<file path="config.mk">
export PLATFORM = asap7
export DESIGN_NAME = guess_code_engine
export DESIGN_NICKNAME = d
export VERILOG_FILES = /design/src/rtl/guess_code_engine.sv
export SDC_FILE = /design/constraint.sdc
export NUM_CORES = 1
export LEC_CHECK = 0
export ABC_AREA = 1
export BUFFER_PORTS_ARGS = -buffer_cell BUFx2_ASAP7_75t_R
export CORE_AREA = 1.2 1.2 12.5 11.6
export CORNER = TC
export CTS_BUF_LIST = BUFx8_ASAP7_75t_R BUFx16f_ASAP7_75t_R
export CTS_CLUSTER_DIAMETER = 5
export DETAILED_ROUTE_END_ITERATION = 6
export DIE_AREA = 0 0 13.7 12.8
export PLACE_DENSITY = 0.66
export SLEW_MARGIN = 0
export SYNTH_ARGS = -nofsm -noshare
export SYNTH_HDL_FRONTEND = slang
export SYNTH_SLANG_ARGS = --single-unit
</file>
<file path="constraint.sdc">
# times in ps, capacitances in fF
create_clock -name clk -period 305 [get_ports clk]
set_clock_uncertainty 20 [all_clocks]
set_input_delay 15.25 -clock clk [delete_from_list [all_inputs] [get_ports clk]]
set_output_delay 15.25 -clock clk [all_outputs]
set_load 1 [all_outputs]
</file>
<file path="src/rtl/guess_code_engine.sv">
// rtl/guess_code_engine.sv - two-player code-guessing controller with edge-detected key entry
// Player A stores a secret, player B gets MAX_TURNS guesses scored position by position.
module guess_code_engine #(
  parameter  int NUM_KEYS  = 4,
  parameter  int MAX_LEN   = 7,
  parameter  int MIN_LEN   = 4,
  parameter  int MAX_TURNS = 3,
  localparam int KW        = $clog2(NUM_KEYS),
  localparam int LW        = $clog2(MAX_LEN + 1),
  localparam int TW        = $clog2(MAX_TURNS + 1)
) (
  input  logic                clk,
  input  logic                reset_n,
  input  logic [NUM_KEYS-1:0] key,
  input  logic                enter,
  input  logic                clear,
  output logic [2:0]          phase,
  output logic [LW-1:0]       len_a,
  output logic [LW-1:0]       len_b,
  output logic [TW-1:0]       turns_used,
  output logic [MAX_LEN-1:0]  match_mask,
  output logic                win,
  output logic                lose,
  output logic                equal,
  output logic                bigger,
  output logic                smaller,
  output logic                guess_done,
  output logic                entry_err
);

  typedef enum logic [1:0] {
    S_ENTER_A = 2'd0,
    S_ENTER_B = 2'd1,
    S_WON     = 2'd2,
    S_LOST    = 2'd3
  } state_t;

  localparam logic [LW-1:0]       MAX_L = LW'(MAX_LEN);
  localparam logic [LW-1:0]       MIN_L = LW'(MIN_LEN);
  localparam logic [TW-1:0]       MAX_T = TW'(MAX_TURNS);
  localparam logic [NUM_KEYS-1:0] ONE_K = NUM_KEYS'(1);

  state_t               r_state;
  state_t               w_state_nxt;
  logic [NUM_KEYS-1:0]  r_key_q;
  logic                 r_enter_q;
  logic [LW-1:0]        r_len_a;
  logic [LW-1:0]        r_len_b;
  logic [TW-1:0]        r_turns;
  logic [MAX_LEN-1:0]   r_mask;
  logic                 r_win;
  logic                 r_lose;
  logic                 r_equal;
  logic                 r_bigger;
  logic                 r_smaller;
  logic                 r_guess_done;
  logic                 r_entry_err;
  logic [KW-1:0]        r_sec [MAX_LEN];
  logic [KW-1:0]        r_gs  [MAX_LEN];

  logic [NUM_KEYS-1:0]  w_press;
  logic                 w_enter_p;
  logic                 w_single;
  logic                 w_multi;
  logic [KW-1:0]        w_sym;
  logic [MAX_LEN-1:0]   w_mask;
  logic                 w_win_now;
  logic [TW-1:0]        w_turns_inc;
  logic                 w_store_a;
  logic                 w_store_b;
  logic                 w_eval;
  logic                 w_err;

  assign w_press     = key & ~r_key_q;
  assign w_enter_p   = enter & ~r_enter_q;
  assign w_multi     = (w_press & (w_press - ONE_K)) != '0;
  assign w_single    = (w_press != '0) && !w_multi;
  assign w_turns_inc = r_turns + TW'(1);
  assign w_win_now   = &w_mask;

  always_comb begin
    w_sym = '0;
    for (int k = 0; k < NUM_KEYS; k++) begin
      if (w_press[k]) w_sym = KW'(k);
    end
  end

  // Positions beyond both lengths count as matches so a full mask means a win.
  for (genvar i = 0; i < MAX_LEN; i++) begin : g_mask
    localparam logic [LW-1:0] IDX = LW'(i);
    assign w_mask[i] = ((IDX < r_len_a) && (IDX < r_len_b) && (r_sec[i] == r_gs[i])) ||
                       ((IDX >= r_len_a) && (IDX >= r_len_b));
  end

  always_ff @(posedge clk or negedge reset_n) begin
    if (!reset_n) r_state <= S_ENTER_A;
    else          r_state <= w_state_nxt;
  end

  always_comb begin
    w_state_nxt = r_state;
    w_store_a   = 1'b0;
    w_store_b   = 1'b0;
    w_eval      = 1'b0;
    w_err       = 1'b0;
    if (clear) begin
      w_state_nxt = S_ENTER_A;
    end else begin
      case (r_state)
        S_ENTER_A: begin
          if (r_len_a == MAX_L) begin
            w_state_nxt = S_ENTER_B;
          end else if (w_enter_p) begin
            if (r_len_a >= MIN_L) w_state_nxt = S_ENTER_B;
            else                  w_err = 1'b1;
          end else if (w_multi) begin
            w_err = 1'b1;
          end else if (w_single) begin
            w_store_a = 1'b1;
          end
        end
        S_ENTER_B: begin
          if (w_enter_p) begin
            if (r_len_b < MIN_L) begin
              w_err = 1'b1;
            end else begin
              w_eval = 1'b1;
              if (w_win_now)                 w_state_nxt = S_WON;
              else if (w_turns_inc == MAX_T) w_state_nxt = S_LOST;
            end
          end else if (w_multi) begin
            w_err = 1'b1;
          end else if (w_single) begin
            if (r_len_b == MAX_L) w_err = 1'b1;
            else                  w_store_b = 1'b1;
          end
        end
        default: ;
      endcase
    end
  end

  always_ff @(posedge clk or negedge reset_n) begin
    if (!reset_n) begin
      r_key_q      <= '0;
      r_enter_q    <= 1'b0;
      r_len_a      <= '0;
      r_len_b      <= '0;
      r_turns      <= '0;
      r_mask       <= '0;
      r_win        <= 1'b0;
      r_lose       <= 1'b0;
      r_equal      <= 1'b0;
      r_bigger     <= 1'b0;
      r_smaller    <= 1'b0;
      r_guess_done <= 1'b0;
      r_entry_err  <= 1'b0;
    end else begin
      r_key_q   <= key;
      r_enter_q <= enter;
      if (clear) begin
        r_len_a      <= '0;
        r_len_b      <= '0;
        r_turns      <= '0;
        r_mask       <= '0;
        r_win        <= 1'b0;
        r_lose       <= 1'b0;
        r_equal      <= 1'b0;
        r_bigger     <= 1'b0;
        r_smaller    <= 1'b0;
        r_guess_done <= 1'b0;
        r_entry_err  <= 1'b0;
      end else begin
        r_guess_done <= w_eval;
        r_entry_err  <= w_err;
        if (w_store_a) r_len_a <= r_len_a + LW'(1);
        if (w_store_b) r_len_b <= r_len_b + LW'(1);
        if (w_eval) begin
          r_mask    <= w_mask;
          r_equal   <= (r_len_b == r_len_a);
          r_bigger  <= (r_len_b < r_len_a);
          r_smaller <= (r_len_b > r_len_a);
          if (w_win_now) begin
            r_win <= 1'b1;
          end else begin
            r_turns <= w_turns_inc;
            if (w_turns_inc == MAX_T) r_lose  <= 1'b1;
            else                      r_len_b <= '0;
          end
        end
      end
    end
  end

  // Symbol storage is gated by the length counters, so it needs no reset.
  always_ff @(posedge clk) begin
    for (int i = 0; i < MAX_LEN; i++) begin
      if (w_store_a && (r_len_a == LW'(i))) r_sec[i] <= w_sym;
      if (w_store_b && (r_len_b == LW'(i))) r_gs[i]  <= w_sym;
    end
  end

  assign phase      = {1'b0, r_state};
  assign len_a      = r_len_a;
  assign len_b      = r_len_b;
  assign turns_used = r_turns;
  assign match_mask = r_mask;
  assign win        = r_win;
  assign lose       = r_lose;
  assign equal      = r_equal;
  assign bigger     = r_bigger;
  assign smaller    = r_smaller;
  assign guess_done = r_guess_done;
  assign entry_err  = r_entry_err;

endmodule
</file>
==> impl_metrics.env, run 1 <==
export IMPL_path_cells="BUFx6f, NAND2x2, NOR2x2, NOR2x1, AOI21x1, NOR2x1, NAND2x1, OAI21x1, OAI21x1, NOR2x1"
export IMPL_path_buf_inv=1
export IMPL_fin_nets=525
export IMPL_dp_cells=546
export IMPL_layout_setup_ws_ps=-2.932
export IMPL_fin_cells=596
export IMPL_cap_violations=0
export IMPL_startpoint="len_a[1]"
export IMPL_gr_usage_m4_pct=2.481
export IMPL_fp_dieH_um=12.80
export IMPL_vias=3604
export IMPL_crit_required_ps=318
export IMPL_crit_type="reg2reg"
export IMPL_critPathMaxStageDelay_ps=65
export IMPL_grt_pass1_wl_um=1601
export IMPL_routabilityCongestion=0.5806
export IMPL_outcome="finished, violations left"
export IMPL_drc=0
export IMPL_grt_ovfl_total=0
export IMPL_p_leak_nw=59.70
export IMPL_layout_commonest_cell="BUFx2"
export IMPL_ant_nets=0
export IMPL_cp_num_cells=10
export IMPL_insertion_delay_ps=53
export IMPL_finalMaxSlewViolations=0
export IMPL_critPathTopFamily="simple AND/OR/NAND/NOR gates"
export IMPL_ys_flop_type="DFFASRHQNx1"
export IMPL_syn_mean_instance_area_um2=0.1322
export IMPL_gr_usage_m3_pct=14.56
export IMPL_root_buffer="BUFx8"
export IMPL_grt_start_max_net_pins=30
export IMPL_synth_async_sr_flop_share_pct=50.88
export IMPL_ys_seq_area_share_pct=37.93
export IMPL_track_usage_pct=7.239
export IMPL_ys_top_cells_by_area="DFFASRHQNx1, DFFHQNx1, NAND2x1"
export IMPL_relSlewSlack_pct=60.57
export IMPL_hold_violations=0
export IMPL_max_clock_path_buffers=2
export IMPL_m2_usage_pct=15.85
export IMPL_cts_buffers=9
export IMPL_cts_clk_slew_worst_paths_ps=13
export IMPL_dr_pass1_iters=4
export IMPL_syn2layout_area_growth_pct=26.04
export IMPL_insertedDiodeCount=0
export IMPL_worstPathMaxFanout=8
export IMPL_htreeDepth=3
export IMPL_nFillCells=608
export IMPL_ioPinCount=33
export IMPL_hold_ws_ps=3.640
export IMPL_dp_slack_ps=-0.04516
export IMPL_crit_top_cell="NOR2x1"
export IMPL_cp_arrival_ps=321
export IMPL_grt_pass1_vias=3341
export IMPL_cp_start_kind="flip-flop"
export IMPL_worstSetupEndpointType="flip-flop"
export IMPL_ys_ff_latch=57
export IMPL_syn_inst=382
export IMPL_crit_end="len_b[2]"
export IMPL_post_route_util_pct=56.73
export IMPL_setup_violations_final=3
export IMPL_crit_slowest_cell="DFFASRHQNx1"
export IMPL_initial_core_util_pct=45.01
export IMPL_synth_area_leader_cell="DFFASRHQNx1"
export IMPL_vias_per_cell=6.047
export IMPL_drive_gt1_share_pct=36.21
export IMPL_synth_warnings=1
export IMPL_drt_iter0_markers=41
export IMPL_tightest_slew_ps=126.2
export IMPL_fmax_mhz=3247
export IMPL_num_rows=37
export IMPL_dp_hpwl_um=772.5
export IMPL_wl_per_cell_um=1.673
export IMPL_fp_dieW_um=13.70
export IMPL_ir_drop_v=0.004281
export IMPL_violations="negative setup slack"
export IMPL_top_usage_layer="M2"
export IMPL_synthDistinctLibCells=38
export IMPL_setup_tns_final_ps=-5.308
export IMPL_rsz0062_at_grt="yes"
export IMPL_syn_cell_area_um2=50.51
export IMPL_hold_class="in2reg"
export IMPL_die_area_um2=175.4
export IMPL_p_per_area_nw_per_um2=10260
export IMPL_period_share_pct=101.0
export IMPL_synth_top_area_share_pct=21.77
export IMPL_r2r_start="len_a[1]"
export IMPL_routed_wl_um=997
export IMPL_cts_sinks=57
export IMPL_period_needed_ps=307.9
export IMPL_numPortBuffers=31
export IMPL_cts_tree="done"
export IMPL_final_cell_mix="BUFx2, INVx1, NAND2x1, BUFx3, NOR2x1"
export IMPL_reg2regPathDepth=10
export IMPL_ff2ff_setup_slack_ps=-3
export IMPL_coreArea_um2=112.2
export IMPL_worstReg2RegEnd="len_b[2]"
[kinds of logic (layout without fill, tap and decap cells)]
group	Yosys count	in the layout	share of synthesized area, %
AND/OR/NAND/NOR	161	161	32.02
AO/OA/AOI/OAI	76	76	15.91
other	2	30	0.1732
XOR/XNOR	16	16	5.110
buffers and inverters	70	182	8.863
flip-flops	57	57	37.93
[worst reg2reg max path: cells and delay by family, from the launching register on]
kind / cells / stage delay [ps]
flops: 1 / 65
compound gates: 3 / 67
buf+inv: 1 / 30
simple gates: 6 / 106
[through the flow]
| stage | power [mW] | area (um2) |
|---|---|---|
| 4_1_cts | 0.6505 | 62.85 |
| 5_1_grt | 0.6757 | 63.66 |
| 3_5_place_dp | 0.4366 | 58.83 |
| 3_3_place_gp | 0.4346 | 58.83 |
| 6_report | 0.6532 | 63.66 |
| 2_1_floorplan | 0.3938 | 51.73 |
[state kept, by name (all words and copies together), names as in the netlist, 2 cells and up]
name and flops:
len_a 3, len_b 3, match_mask 7, r_gs 14, r_key_q 4, r_sec 14
r_state 2, turns_used 2
[what timing repair did]
action                                 in CTS  in global routing
setup endpoints to repair                   0                 25
endpoints found under the hold margin      41                  0
hold buffers                               25                  0
setup buffers                               0                  9
resized for setup                           0                  1
[power by group]
| group | leakage, nW | switching, mW | internal, mW |
|---|---|---|---|
| clock | 2.86 | 0.0845 | 0.126 |
| combinational | 46.4 | 0.105 | 0.102 |
| sequential | 10.4 | 0.0167 | 0.219 |
| total | 59.7 | 0.206 | 0.447 |
[Yosys cell counts, drive strengths merged (13+ instances only)]
| library cell | count |
|---|---|
| NAND2 | 51 |
| AO21 | 31 |
| DFFHQN | 28 |
| OR3 | 18 |
| XOR2 | 13 |
| DFFASRHQN | 29 |
| NOR2 | 45 |
| AND2 | 16 |
| AOI21 | 15 |
| INV | 57 |
| BUF | 13 |
[worst min-delay path by stage]
stage | from | end | slack, ps | depth (start not counted)
finish | clear | len_a[1] | 4 | 5
global route | clear | len_a[1] | 4 | 5
CTS | clear | len_a[1] | 2 | 5
detailed placement | enter | r_enter_q | 2 | 1
global placement | enter | r_enter_q | 2 | 1
floorplan | reset_n | bigger | -26 | 0
[per-layer routing]
layer	up-vias	wire length [um]	part of all wire, %
M3	144	496	50
M1	1455	-	-
M6	0	1	0.10
M7	-	0	0
M4	35	74	7.4
M2	1968	399	40
M5	2	25	2.5
[layout make-up]
cell class | instances | area [um2] | area share (%)
clock buffer | 11 | 1.925 | 3.023
clock inverter | 5 | 0.2770 | 0.4352
inverter | 57 | 2.858 | 4.489
multi-input combinational | 253 | 26.78 | 42.08
sequential | 57 | 19.16 | 30.10
tap | 74 | 2.158 | 3.390
tie | 30 | 1.312 | 2.061
timing repair buffer | 109 | 9.185 | 14.43
No activity file was read; power rests on OpenSTA's default activity.
==> inputs of run 2 (changes only) <==
- ABC_AREA: 1 -> not set
- CORE_AREA: 1.2 1.2 12.5 11.6 -> 1.2 1.2 12 11.1
- DIE_AREA: 0 0 13.7 12.8 -> 0 0 13.2 12.3
==> run 2 against run 1 <==
  * The run still ends with negative setup slack unresolved
  * Wire length decreased by 1.8%
  * Utilization increased by 1.9 points
  * Largest power group is now the clock network
  * Via count decreased by 3.3%
  * Highest routed layer is now M5
  * Final area decreased by 3.8%
  * Power decreased by 9.3%
  * Sequential share of layout area increased by 1.2 points
  * Count of clock-buffer cells in the layout increased by 2
  * Flip-flop and latch count unchanged
==> impl_metrics.env, run 2 <==
export IMPL_outcome="finished, violations left"
export IMPL_violations="negative setup slack"
export IMPL_rsz0062_at_grt="yes"
export IMPL_fp_dieH_um=12.30
export IMPL_crit_required_ps=321
export IMPL_wl_per_cell_um=1.777
export IMPL_synth_adder_area_share_pct=0.5738
export IMPL_cts_sinks=57
export IMPL_synth_compound_area_share_pct=21.07
export IMPL_cp_start_kind="flip-flop"
export IMPL_syn_mean_instance_area_um2=0.1416
export IMPL_vias_per_cell=6.327
export IMPL_die_area_um2=162.4
export IMPL_htreeDepth=3
export IMPL_synth_async_sr_flop_share_pct=50.88
export IMPL_p_per_area_nw_per_um2=9678
export IMPL_ioPinCount=33
export IMPL_fmax_mhz=2999
export IMPL_cp_arrival_ps=349
export IMPL_ys_ff_latch=57
export IMPL_layout_commonest_cell="BUFx3"
export IMPL_ys_seq_area_share_pct=41.89
export IMPL_setup_tns_final_ps=-208.2
export IMPL_routabilityCongestion=0.5932
export IMPL_ys_flop_type="DFFASRHQNx1"
export IMPL_tightest_slew_ps=131.2
export IMPL_startpoint="len_b[2]"
export IMPL_hold_class="in2reg"
export IMPL_synth_area_leader_cell="DFFASRHQNx1"
export IMPL_r2r_start="len_b[2]"
export IMPL_worstSetupEndpointType="flip-flop"
export IMPL_fin_nets=482
export IMPL_synth_xor_area_share_pct=5.260
export IMPL_period_share_pct=109.3
export IMPL_relSlewSlack_pct=59.00
export IMPL_layout_setup_ws_ps=-28.45
export IMPL_hold_violations=0
export IMPL_crit_type="reg2reg"
export IMPL_synth_top_area_share_pct=24.04
export IMPL_max_clock_path_buffers=2
export IMPL_ys_top_cells_by_area="DFFASRHQNx1, DFFHQNx1, NAND2x1"
export IMPL_grt_pass1_vias=3279
export IMPL_cts_tree="done"
export IMPL_synth_most_common_cell="NAND2x1"
export IMPL_synth_warnings=1
export IMPL_worstPathMaxFanout=5
export IMPL_syn_cell_area_um2=45.74
export IMPL_period_needed_ps=333.5
export IMPL_ir_drop_v=0.004901
export IMPL_synthDistinctLibCells=41
export IMPL_hold_ws_ps=3.392
export IMPL_drive_gt1_share_pct=47.39
export IMPL_ant_nets=0
export IMPL_coreArea_um2=104.5
export IMPL_dp_slack_ps=-30.34
export IMPL_root_buffer="BUFx8"
export IMPL_min_from="key[2]"
export IMPL_insertedDiodeCount=0
export IMPL_cts_buffers=9
export IMPL_syn2layout_area_growth_pct=33.82
export IMPL_cap_violations=0
export IMPL_cts_clk_slew_worst_paths_ps=16
export IMPL_fin_cells=551
export IMPL_vias=3486
export IMPL_p_leak_nw=61.42
export IMPL_insertion_delay_ps=53
export IMPL_num_rows=36
export IMPL_drc=0
export IMPL_yosys_top_cells_count="NAND2x1, INVx1, DFFASRHQNx1, DFFHQNx1, OA21x2"
export IMPL_grt_start_max_net_pins=30
export IMPL_dp_hpwl_um=711.4
export IMPL_routed_wl_um=979
export IMPL_grt_ovfl_total=0
export IMPL_fp_dieW_um=13.20
export IMPL_drt_iter0_markers=59
export IMPL_finalMaxSlewViolations=0
export IMPL_track_usage_pct=7.585
export IMPL_dr_pass1_iters=3
export IMPL_total_power_mw=0.5924
export IMPL_dp_cells=498
export IMPL_grt_pass1_wl_um=1592
export IMPL_synth_comb_area_leader="simple AND/OR/NAND/NOR gates"
export IMPL_syn_inst=323
export IMPL_numPortBuffers=31
export IMPL_initial_core_util_pct=43.79
export IMPL_setup_violations_final=17
export IMPL_yosys_area_share_simple_pct=23.56
export IMPL_final_cell_mix="BUFx3, BUFx2, NAND2x1, INVx1"
[run 2: cell count changes in the layout (fill, tap and decap cells not counted), sizes merged, moves of 10 or more]
cell,change
NOR2,-35
NAND3,-10
BUF,+20
OA21,+20
AO21,-17
NAND2,-11
INV,-26
[run 2: cell families (layout without fill, tap and decap cells)]
kind of cell	Yosys count	after routing
other	2	30
and+or+nand+nor	114	114
AOI/OAI and AO/OA	84	85
adders and majority gates	2	2
DFF	57	57
xor gates and xnor gates	15	15
buffers and inverters	49	176
[run 2: worst paths after layout]
kind | to | slack, ps | depth (start not counted)
setup / recovery | turns_used[0] | -28 | 8
hold / removal | r_key_q[2] | 3 | 4
setup reg to reg | turns_used[0] | -28 | 8
hold reg to reg | r_sec[0][0] | 35 | 1
max in group asynchronous | r_key_q[0] | 225 | 4
min in group asynchronous | turns_used[1] | 9 | 4
[run 2: routing by layer]
| metal | up-vias | global-route usage (%) | share of wire [%] | routed length [um] |
|---|---|---|---|---|
| M1 | 1374 | - | - | - |
| M2 | 1906 | 16.40 | 39 | 385 |
| M3 | 175 | 15.39 | 49 | 479 |
| M4 | 31 | 2.862 | 8.4 | 82 |
| M5 | 0 | 2.258 | 3.3 | 32 |
| M6 | 0 | 0 | 0 | 0 |
| M7 | - | 0 | 0 | 0 |
[run 2: critical path, stage by stage (launching register included)]
cell         delay (ps)
DFFASRHQNx1          70
BUFx6f               27
AO33x2               37
OA33x2               41
AOI21x1              16
AND4x2               41
BUFx6f               22
OA21x2               21
OA21x2               21
[run 2: area by class of cell]
| type | instances | area, um2 |
|---|---|---|
| repair buffers | 127 | 10.66 |
| tie cells | 30 | 1.312 |
| inverters | 33 | 1.487 |
| fillers | 542 | 43.24 |
| multi-input cells | 216 | 23.53 |
| clock buffers | 13 | 2.712 |
| flip-flops and latches | 57 | 19.16 |
| clock inverters | 3 | 0.2479 |
| well taps | 72 | 2.100 |
[run 2: what timing repair did]
item,in CTS,in global routing
hold buffers,25,0
resized for setup,8,6
setup buffers,5,4
pin swaps,18,9
cloned,3,0
hold endpoints to repair,37,0
setup endpoints to repair,35,38
[run 2: stage by stage]
stage          area (um2)  util [%]
6_report            61.21     58.60
5_1_grt             61.21     58.60
4_1_cts             60.68     58.10
3_5_place_dp        54.89     52.55
3_3_place_gp        54.89     52.55
2_1_floorplan       47.06         -
[run 2: where the power goes]
group	switching [mW]	total, mW	internal (mW)	leakage, nW
clock	0.0987	0.281	0.182	4.20
sequential	0.0124	0.214	0.201	10.4
combinational	0.0442	0.0983	0.0541	46.8
total	0.155	0.592	0.437	61.4
==> inputs of run 3 (changes only) <==
--- a/config.mk
+++ b/config.mk
@@ -14,4 +14,5 @@
 export DIE_AREA = 0 0 13.2 12.3
 export PLACE_DENSITY = 0.66
+export SETUP_SLACK_MARGIN = 40.0
 export SLEW_MARGIN = 0
 export SYNTH_ARGS = -nofsm -noshare
--- a/constraint.sdc
+++ b/constraint.sdc
@@ -4,3 +4,3 @@
 set_input_delay 15.25 -clock clk [delete_from_list [all_inputs] [get_ports clk]]
 set_output_delay 15.25 -clock clk [all_outputs]
-set_load 1 [all_outputs]
+set_load 2 [all_outputs]
==> run 3 against run 2 <==
  * The flow still finishes with violations (negative setup slack)
  * Critical endpoint unchanged
  * Critical path type unchanged
  * Sequential share of layout area down 0.86 points
  * Global-route usage down 0.23 points
  * Register-to-register slack about the same
==> impl_metrics.env, run 3 (synthesis gave the netlist of run 2 again) <==
export IMPL_finalMaxSlewViolations=0
export IMPL_die_area_um2=162.4
export IMPL_dp_cells=505
export IMPL_routabilityCongestion=0.5663
export IMPL_cts_tree="done"
export IMPL_crit_required_ps=320
export IMPL_routed_wl_um=956
export IMPL_tightest_slew_ps=131.3
export IMPL_setup_violations_final=23
export IMPL_violations="negative setup slack"
export IMPL_nFillCells=535
export IMPL_period_share_pct=109.6
export IMPL_drive_gt1_share_pct=48.88
export IMPL_p_leak_nw=66.44
export IMPL_p_int_mw=0.3870
export IMPL_ff2ff_setup_slack_ps=-29
export IMPL_drt_iter0_markers=41
export IMPL_cts_sinks=57
export IMPL_layout_setup_ws_ps=-29.14
export IMPL_fin_nets=496
export IMPL_layout_commonest_cell="BUFx3"
export IMPL_grt_ovfl_total=0
export IMPL_grt_start_max_net_pins=30
export IMPL_vias_per_cell=6.257
export IMPL_crit_type="reg2reg"
export IMPL_hold_violations=0
export IMPL_seqPwrFrac_pct=39.8
export IMPL_ant_nets=0
export IMPL_cp_start_kind="flip-flop"
export IMPL_cts_clk_slew_worst_paths_ps=15
export IMPL_outcome="finished, violations left"
export IMPL_fin_cells=565
export IMPL_hold_ws_ps=8.645
export IMPL_r2r_start="len_b[1]"
export IMPL_fp_dieH_um=12.30
export IMPL_max_clock_path_buffers=2
export IMPL_vias=3535
export IMPL_coreArea_um2=104.5
export IMPL_p_sw_mw=0.1491
export IMPL_reg2regPathDepth=8
export IMPL_initial_core_util_pct=43.79
export IMPL_insertedDiodeCount=0
export IMPL_grt_pass1_wl_um=1542
export IMPL_combPwrFrac_pct=19.3
export IMPL_insertion_delay_ps=53
export IMPL_power_share_clock_pct=40.9
export IMPL_fp_dieW_um=13.20
export IMPL_worstSetupEndpointType="flip-flop"
export IMPL_worstReg2RegEnd="turns_used[0]"
export IMPL_htreeDepth=3
export IMPL_numPortBuffers=31
export IMPL_rsz0062_at_grt="yes"
export IMPL_wl_per_cell_um=1.692
export IMPL_cp_arrival_ps=349
export IMPL_power_share_switching_pct=27.81
export IMPL_num_rows=36
export IMPL_worstPathMaxFanout=8
export IMPL_root_buffer="BUFx8"
export IMPL_ir_drop_v=0.004671
export IMPL_relSlewSlack_pct=58.96
export IMPL_p_per_area_nw_per_um2=8518
export IMPL_hold_class="in2async"
export IMPL_fmax_mhz=2993
export IMPL_syn2layout_area_growth_pct=37.62
export IMPL_post_route_util_pct=60.26
export IMPL_ioPinCount=33
export IMPL_dp_hpwl_um=690.2
export IMPL_cap_violations=0
export IMPL_final_cell_mix="BUFx3, BUFx2, NAND2x1"
export IMPL_cts_buffers=9
export IMPL_dr_pass1_iters=4
export IMPL_drc=0
export IMPL_dp_slack_ps=-29.43
export IMPL_track_usage_pct=7.354
export IMPL_grt_pass1_vias=3302
export IMPL_period_needed_ps=334.1
-- run 3: metrics by stage --
| step | TNS (ps) | cell area [um2] | power [mW] |
|---|---|---|---|
| 6_report | -322.1 | 62.94 | 0.5361 |
| 5_1_grt | -530.7 | 62.94 | 0.5531 |
| 4_1_cts | -380.6 | 61.34 | 0.5381 |
| 3_5_place_dp | -570.9 | 55.86 | 0.3119 |
| 3_3_place_gp | -461.6 | 55.86 | 0.3114 |
| 2_1_floorplan | -325.0 | 47.52 | 0.2875 |
-- run 3: metal layers --
metal / global-route usage, % / wire [um] / share of wire, % / vias up
M7: 0 / 0 / 0 / -
M3: 14.34 / 463 / 48 / 201
M1: - / - / - / 1401
M2: 17.54 / 398 / 42 / 1901
M4: 1.876 / 69 / 7.2 / 32
M6: 0 / 0 / 0 / 0
M5: 2.055 / 25 / 2.6 / 0
-- run 3: power groups by stage --
stage / Clock, mW / Sequential (mW) / Combinational (mW)
finish: 0.219 / 0.213 / 0.103
global route: 0.231 / 0.214 / 0.108
CTS: 0.222 / 0.213 / 0.103
detailed placement: 0 / 0.218 / 0.0935
global placement: 0 / 0.218 / 0.0930
floorplan: 0 / 0.217 / 0.0702
-- run 3: repair_timing --
item                                    in CTS  in global routing
pin swaps                                   17                 14
hold buffers                                21                  2
endpoints found under the setup margin      52                 53
cloned                                       3                  1
setup buffers                               11                  6
resized for setup                           13                 22
endpoints found under the hold margin       37                  2
-- run 3: final cells by class --
cell class	count	area, um2	area share (%)
multi-input combinational	216	23.66	37.60
sequential	57	19.16	30.44
timing repair buffer	140	12.70	20.18
tap	72	2.100	3.336
clock buffer	10	1.895	3.011
inverter	33	1.648	2.618
tie	30	1.312	2.085
clock inverter	6	0.3937	0.6254
timing repair inverter	1	0.07290	0.1158
-- run 3: critical path, cell delays in order, from the launching register on --
cell and delay [ps]:
DFFASRHQNx1 70, BUFx6f 29, OR3x1 34, OR4x1 44, AOI21x1 14, AND4x2 40, BUFx6f 22, OA21x2 21
OA21x2 21
-- run 3: how the worst max path moves through the flow --
stage / start / to / slack (ps)
global route: len_a[2] / turns_used[0] / -34
CTS: len_b[2] / turns_used[0] / -25
finish: len_b[1] / turns_used[0] / -29
detailed placement: len_a[2] / r_state[0] / -29
global placement: len_b[2] / r_state[0] / -26
floorplan: len_a[2] / len_b[1] / -24
